$ cat config.mk
export PLATFORM = asap7
export DESIGN_NAME = mbr_store_unit
export DESIGN_NICKNAME = d
export VERILOG_FILES = /design/src/rtl/mbr_store_unit.sv
export SDC_FILE = /design/constraint.sdc
export NUM_CORES = 1
export LEC_CHECK = 0
export ABC_AREA = 1
export BUFFER_PORTS_ARGS = -buffer_cell BUFx3_ASAP7_75t_R
export CAP_MARGIN = 15
export CORE_UTILIZATION = 58
export CORNER = TC
export CTS_CLUSTER_SIZE = 25
export DETAILED_ROUTE_END_ITERATION = 7
export PLACE_DENSITY_LB_ADDON = 0.1
export SLEW_MARGIN = 5
export SYNTH_ARGS = -nofsm -noshare
export SYNTH_HDL_FRONTEND = slang
export SYNTH_SLANG_ARGS = --single-unit
export TNS_END_PERCENT = 1
$ cat constraint.sdc
# times in ps, capacitances in fF
create_clock -name clk -period 365 [get_ports clk]
set_clock_uncertainty 15 [all_clocks]
set_input_delay 18.25 -clock clk [delete_from_list [all_inputs] [get_ports clk]]
set_output_delay 18.25 -clock clk [all_outputs]
set_load 1 [all_outputs]
$ cat src/rtl/mbr_store_unit.sv
// ---------------------------------------------------------------------------
// mbr_store_unit
//
// Store-direction write-back unit for the BitCruncher datapath. It takes an
// accumulator value and a target address from the control unit and writes them
// to RAM through the MAR/MBR images. The write uses a mem_we / mem_ready
// handshake, and the wait for mem_ready is bounded. A one-entry pending slot
// lets the controller issue a second store while the first is still in flight.
//
// Parameters
//   DATA_W   width of the stored data word
//   ADDR_W   width of the memory address
//   TIMEOUT  maximum number of WRITE cycles spent waiting for mem_ready (1..255)
//
// Ports
//   clk        clock, rising edge
//   rst_n      asynchronous active-low reset
//   st_req     store request strobe, sampled every rising edge
//   acc_in     data to store, captured with st_req
//   mar_in     target address, captured with st_req
//   ovf_clr    clears the ovf sticky flag
//   mem_ready  RAM write acknowledge, sampled while in WRITE
//   mem_addr   RAM address (MAR image)
//   mem_wdata  RAM write data (MBR image)
//   mem_we     RAM write strobe
//   busy       high in every state except IDLE
//   st_done    one-cycle completion pulse
//   st_err     one-cycle pulse alongside st_done when the write timed out
//   ovf        sticky flag: a request was dropped because the pending slot was full
// ---------------------------------------------------------------------------
module mbr_store_unit #(
    parameter int DATA_W  = 16,
    parameter int ADDR_W  = 8,
    parameter int TIMEOUT = 15
) (
    input  logic              clk,
    input  logic              rst_n,
    input  logic              st_req,
    input  logic [DATA_W-1:0] acc_in,
    input  logic [ADDR_W-1:0] mar_in,
    input  logic              ovf_clr,
    input  logic              mem_ready,
    output logic [ADDR_W-1:0] mem_addr,
    output logic [DATA_W-1:0] mem_wdata,
    output logic              mem_we,
    output logic              busy,
    output logic              st_done,
    output logic              st_err,
    output logic              ovf
);

    localparam int CNT_W = 8;
    localparam logic [CNT_W-1:0] CNT_LAST = CNT_W'(TIMEOUT - 1);

    typedef enum logic [1:0] {
        IDLE  = 2'd0,
        SETUP = 2'd1,
        WRITE = 2'd2,
        DONE  = 2'd3
    } state_t;

    state_t            state, state_nx;
    logic [CNT_W-1:0]  cnt;
    logic              pend_valid;
    logic [ADDR_W-1:0] pend_addr;
    logic [DATA_W-1:0] pend_data;

    // Control decoded from the current state and the inputs.
    logic load_direct;  // capture mar_in/acc_in into the MAR/MBR images
    logic load_pend;    // move the pending entry into the MAR/MBR images
    logic pend_fill;    // capture mar_in/acc_in into the pending slot
    logic pend_clear;   // the pending slot drains and nothing refills it
    logic drop;         // request lost because the slot is full
    logic cnt_clr;
    logic cnt_inc;
    logic err_nx;       // the WRITE ends by timing out on this edge

    // NOTE: every signal driven here gets a default first, so that no path
    // through the case statement leaves a value unassigned. A missing default
    // is what makes the tool infer a latch.
    always_comb begin
        state_nx    = state;
        load_direct = 1'b0;
        load_pend   = 1'b0;
        pend_fill   = 1'b0;
        pend_clear  = 1'b0;
        drop        = 1'b0;
        cnt_clr     = 1'b0;
        cnt_inc     = 1'b0;
        err_nx      = 1'b0;

        unique case (state)
            IDLE: begin
                if (st_req) begin
                    load_direct = 1'b1;
                    state_nx    = SETUP;
                end
            end

            SETUP: begin
                cnt_clr  = 1'b1;
                state_nx = WRITE;
                if (st_req) begin
                    if (pend_valid) drop      = 1'b1;
                    else            pend_fill = 1'b1;
                end
            end

            WRITE: begin
                if (mem_ready) begin
                    // An acknowledge on the timeout edge still counts as success.
                    state_nx = DONE;
                end else if (cnt == CNT_LAST) begin
                    state_nx = DONE;
                    err_nx   = 1'b1;
                end else begin
                    cnt_inc = 1'b1;
                end
                if (st_req) begin
                    if (pend_valid) drop      = 1'b1;
                    else            pend_fill = 1'b1;
                end
            end

            DONE: begin
                if (pend_valid) begin
                    // The slot drains on this edge, so a request arriving now
                    // refills it instead of being dropped.
                    load_pend = 1'b1;
                    state_nx  = SETUP;
                    if (st_req) pend_fill  = 1'b1;
                    else        pend_clear = 1'b1;
                end else if (st_req) begin
                    load_direct = 1'b1;
                    state_nx    = SETUP;
                end else begin
                    state_nx = IDLE;
                end
            end

            default: state_nx = IDLE;
        endcase
    end

    // NOTE: state is updated with non-blocking assignments. Every flop then
    // samples the values from before the edge, whatever the order in which
    // the blocks are evaluated.
    always_ff @(posedge clk or negedge rst_n) begin
        if (!rst_n) begin
            state      <= IDLE;
            cnt        <= '0;
            pend_valid <= 1'b0;
            pend_addr  <= '0;
            pend_data  <= '0;
            mem_addr   <= '0;
            mem_wdata  <= '0;
            mem_we     <= 1'b0;
            busy       <= 1'b0;
            st_done    <= 1'b0;
            st_err     <= 1'b0;
            ovf        <= 1'b0;
        end else begin
            state <= state_nx;

            if (cnt_clr)      cnt <= '0;
            else if (cnt_inc) cnt <= cnt + 1'b1;

            if (load_direct) begin
                mem_addr  <= mar_in;
                mem_wdata <= acc_in;
            end else if (load_pend) begin
                mem_addr  <= pend_addr;
                mem_wdata <= pend_data;
            end

            if (pend_fill) begin
                pend_valid <= 1'b1;
                pend_addr  <= mar_in;
                pend_data  <= acc_in;
            end else if (pend_clear) begin
                pend_valid <= 1'b0;
            end

            // A drop takes priority over a clear on the same edge.
            if (drop)         ovf <= 1'b1;
            else if (ovf_clr) ovf <= 1'b0;

            // The outputs are registered images of the next state. They are
            // glitch-free, and reset clears them asynchronously.
            mem_we  <= (state_nx == WRITE);
            busy    <= (state_nx != IDLE);
            st_done <= (state_nx == DONE);
            st_err  <= err_nx;
        end
    end

endmodule

Yosys cells after proc, flatten, opt, wreduce, memory -nomap -nowiden
Cells that the tools add are included.

word-level totals
  output and inout port bits = 29
  word-level logic and storage cells = 63
  input port bits = 29
  flip-flop bits (word level) = 64

cells by class
  eq/ne operators = 6
  add/sub/neg operators = 1
  multiplexer cells = 37
  reductions and logical operators = 7

operators with widths
  kind                 count
  $mux 16              2
  $mux 8               4
  $mux 1               25
  $reduce_bool 2->1    5
  $add 8x1->8 const B  1
  $eq 2x2->1 const B   4
  $eq 8x4->1 const B   1
  $pmux 2 s4           1
  $mux 2               3
  $pmux 1 s2           2
  $eq 2x1->1 const B   1
  $logic_not 2->1      1
  $reduce_or 2->1      1

Depth between registers and ports, before layout
  depth after elaboration = 6
  depth in mapped cells = 8

Worst setup path after synthesis
OpenSTA, ideal clock, no wires.

  path kind = flip-flop to flip-flop
  start = reg state[1]
  end = reg mem_addr[0]
  cell stages (with the launch flop) = 8
  data arrival time = 240.4 ps
  period minus slack after synthesis = 281.5 ps
  slack = 83.5 ps
  path through = DFFASRHQNx1 > NAND2x2 > AND2x4 > NAND2x2 > INVx4 > BUFx4f > NAND2x1 > AOI22x1

between the ends
  word-level cells in the longest chain between the ends = 3
  elaborated cells between the ends (all ways) = 6

ends and longest elaborated chain
  item                                                  line  text
  start, declared                                       62    state_t state, state_nx;
  start signal, assigned                                163   state <= state_nx;
  $eq 2x2->1 / $logic_not 2->1 (equally long branches)  92    unique case (state)
  $pmux 1 s2 / $mux 1 (equally long branches)           92
  $mux 8 / $reduce_bool 2->1 (equally long branches)    --
  end signal, assigned                                  169   mem_addr <= mar_in;
  end signal, assigned                                  172   mem_addr <= pend_addr;
  end, declared                                         43    output logic [ADDR_W-1:0] mem_addr,

Several ways; a longest one is shown, not always the timed one.
A chain may end at the register's enable or synchronous reset.

Final worst setup path
  start = reg state[1]
  end = reg mem_wdata[14]

between the ends
  word-level cells in the longest chain between the ends = 3
  elaborated cells between the ends (all ways) = 6

ends and longest elaborated chain
  item                                                  line  text
  $eq 2x2->1 / $logic_not 2->1 (equally long branches)  92
  $pmux 1 s2 / $mux 1 (equally long branches)           92
  $mux 16 / $reduce_bool 2->1 (equally long branches)   --
  end signal, assigned                                  170   mem_wdata <= acc_in;
  end signal, assigned                                  173   mem_wdata <= pend_data;
  end, declared                                         44    output logic [DATA_W-1:0] mem_wdata,

Several ways; a longest one is shown, not always the timed one.

==> summary.txt <==
Floorplan
  – Ports: 58
  – Die width: 11.2 um
  – Die Ht: 11.2 um
  – # rows: 33
  – Core area: 81.8 um2
  – Die ar.: 126 um2
  – Initial core utilization: 60.3%

Clocking
  – Maximum root-to-sink buffer count: 2
  – CTS tree: built
  – Hold_buf cts: 106
  – Clock insertion delay at the later pin of the skew report: 63 ps
  – H-tree Lvls: 3
  – # Post-CTS Setup Buffers: 0
  – Total CTS buffers: 9
  – CTS Root Cell: BUFx2
  – CTS Sinks: 64
  – Worst-path clk slew: 33 ps

GRT
  – Largest net degree at the start of global routing: 65
  – Grt ovf: 0
  – First-pass GRT wire length: 1610 um
  – Total GRT Usage: 9.80%
  – Vias in the first global route: 3,637

Yosys
  – Synth top area share: 49.2%
  – Cell Area, Synth: 49.3 um2
  – Ys Warns: 1
  – Cells after Synth: 338
  – Count leader, synth: INVx1
  – Post-synth cell types: 27
  – Synthesized flop and latch total: 64
  – Leading area contributor after synthesis: DFFASRHQNx1
  – Mapped Avg Cell Area: 0.146 um2
  – XOR/XNOR share of the synthesized area: 0.325%
  – Synth async-reset ratio: 100%
  – Largest family of logic cells by synthesized area: compound AO/OA/AOI/OAI gates
  – Register area share after synthesis: 49.2%
  – Simple-Gate Fraction of Synth Area: 17.2%
  – Synth top area cells: DFFASRHQNx1 (49%), OAI21x1 (12%), NAND2x1 (11%)
  – Post-synth top cells: INVx1 (67), DFFASRHQNx1 (64), NAND2x1 (64)
  – Adder-Cell Fraction of Synth Area: 0%
  – Compound-Gate Fraction of Synth Area: 23.3%
  – Top FF cell, synth: DFFASRHQNx1

Detailed routing
  – Drt first pass iters: 3
  – WL M4: 80 um
  – Initial DRC count: 79
  – Total wire length: 943 um
  – WL/cell: 1.49 um
  – DRC errors left: 0
  – Via Count: 3,692
  – Number of vias per cell: 5.81
  – Wire length on M2: 337 um
  – Detail Route Antenna Nets: 0
  – M3 Routed Length: 492 um

Worst setup path
  – RR Startpoint: state[1]$_DFF_PN0_
  – Critical Path Start: state[1]$_DFF_PN0_
  – Worst Setup End Kind: flop
  – WP data arrival: 344 ps
  – Cells on worst reg2reg path: 6
  – Setup CP Type: reg -> reg
  – Max FO, Critical Path: 24
  – CP Data Required Time: 391 ps
  – Worst Setup Start Kind: flop

Pwr
  – P_int: 653 uW
  – PD cells: 16,800 nW/um2
  – Psw: 479 uW
  – Leakage power: 0.0470 uW
  – Sequential Power Share: 37.4%
  – Switching share of total power: 42.3%
  – Combinational power share: 49.7%
  – Max VDD drop: 0.00702 V
  – Clock share of power: 12.8%

Timing
  – Final Max Tran Viols: 0
  – Setup ws final: 47.0 ps
  – Final min period: 318 ps
  – Final Hold Viols: 0
  – Final setup vio count: 0
  – Maximum clock rate: 3140 MHz
  – Slew Limit Headroom: 67.7%
  – Hold slack: 4.29 ps
  – Post-route setup TNS: 0 ps
  – Period Utilization, post-route: 87.1%
  – RSZ-0062 raised after global routing: false
  – Slew @ Worst Pin: 103 ps

Finish
  – Layout area overhead: 36.3%
  – Ant. Diodes: 0
  – Fin cells: 635
  – Share of cells above drive strength 1: 35.5%
  – Fin area: 67.2 um2
  – Nets: 593

Flow run
  – Max-cap violation count: 0

Min path
  – Hold Path Class: in -> async

Placed design
  – IO Port Bufs: 57
  – Dpl cell area: 57.6 um2
  – Dpl cells: 511
  – Hpwl dp: 582 um
  – RD Place Congestion: 0.517
  – Pre-CTS setup slack: 55.7 ps

Outcome
  – Run status: finished, final reports clean
area by class of cell:
type | count | area (um2)
Multi-Input combinational cell | 187 | 20.1
Sequential cell | 64 | 24.3
Tap cell | 66 | 1.92
Timing Repair Buffer | 168 | 13.3
Fill cell | 362 | 14.6
Clock inverter | 1 | 0.0729
Clock buffer | 15 | 1.56
Tie cell | 64 | 2.80
Inverter | 70 | 3.13
cells by family (layout without fill, tap and decap cells):
| logic type | count (synthesis) | count (layout) |
|---|---|---|
| buffers and inverters | 86 | 254 |
| AOI/OAI and AO/OA | 94 | 94 |
| other | 1 | 64 |
| DFF | 64 | 64 |
| and+or+nand+nor | 92 | 92 |
| xor gates and xnor gates | 1 | 1 |
state kept, by name, indices dropped and copies added, names as in the netlist:
signal      flops
mem_wdata      16
pend_data      16
cnt             8
mem_addr        8
pend_addr       8
state           2
busy            1
mem_we          1
ovf             1
pend_valid      1
st_done         1
st_err          1
cells in the final DEF, fill, tap and decap left out, types with 2 or more instances in the layout:
cell	count
AND2x4	2
INVx1	67
OAI21x1	52
BUFx8	3
AND2x2	4
AOI21x1	8
INVx2	2
NOR2x1	12
AO21x1	6
AND3x1	2
BUFx10	2
BUFx3	58
BUFx6f	2
BUFx2	118
NAND2x1	64
AOI22x1	24
TIEHIx1	64
OA21x2	2
NAND2x2	5
DFFASRHQNx1	64
worst max-delay path: stages, from the launching register on:
cell and delay [ps]:
DFFASRHQNx1 83, NAND2x2 40, AND2x4 33, NAND2x2 31, INVx4 49, NAND2x1 21, AOI22x1 18
final timing paths:
| check | endpoint | slack [ps] |
|---|---|---|
| worst max-delay path | mem_wdata[14]$_DFFE_PN0P_ | 47 |
| worst min-delay path | mem_addr[1]$_DFFE_PN0P_ | 4 |
| worst max register to register | mem_wdata[14]$_DFFE_PN0P_ | 47 |
| worst min register to register | pend_data[7]$_DFFE_PN0P_ | 39 |
| max in group asynchronous | mem_addr[7]$_DFFE_PN0P_ | 290 |
| min in group clk | st_err$_DFF_PN0_ | 9 |
power by group through the flow:
stage / combinational (uW) / clock, uW / sequential, uW
global placement: 520 / 0 / 429
detailed placement: 526 / 0 / 430
global route: 595 / 151 / 431
finish: 563 / 145 / 424
floorplan: 449 / 0 / 414
CTS: 562 / 145 / 423
per-layer routing:
metal | part of all wire (%) | track usage, % | up-vias
M7 | 0 | 0 | -
M3 | 52 | 20.7 | 188
M2 | 36 | 21.4 | 2017
M6 | 0 | 0 | 0
M5 | 3.5 | 3.32 | 0
M4 | 8.5 | 2.45 | 43
M1 | - | - | 1444
metrics by stage:
step	power (uW)	util, %
after detailed placement	956	70.4
after global routing	1180	82.2
final	1130	82.2
after floorplan	863	-
after global placement	949	70.4
after CTS	1130	82.0
(Power assumes the default switching activity.)
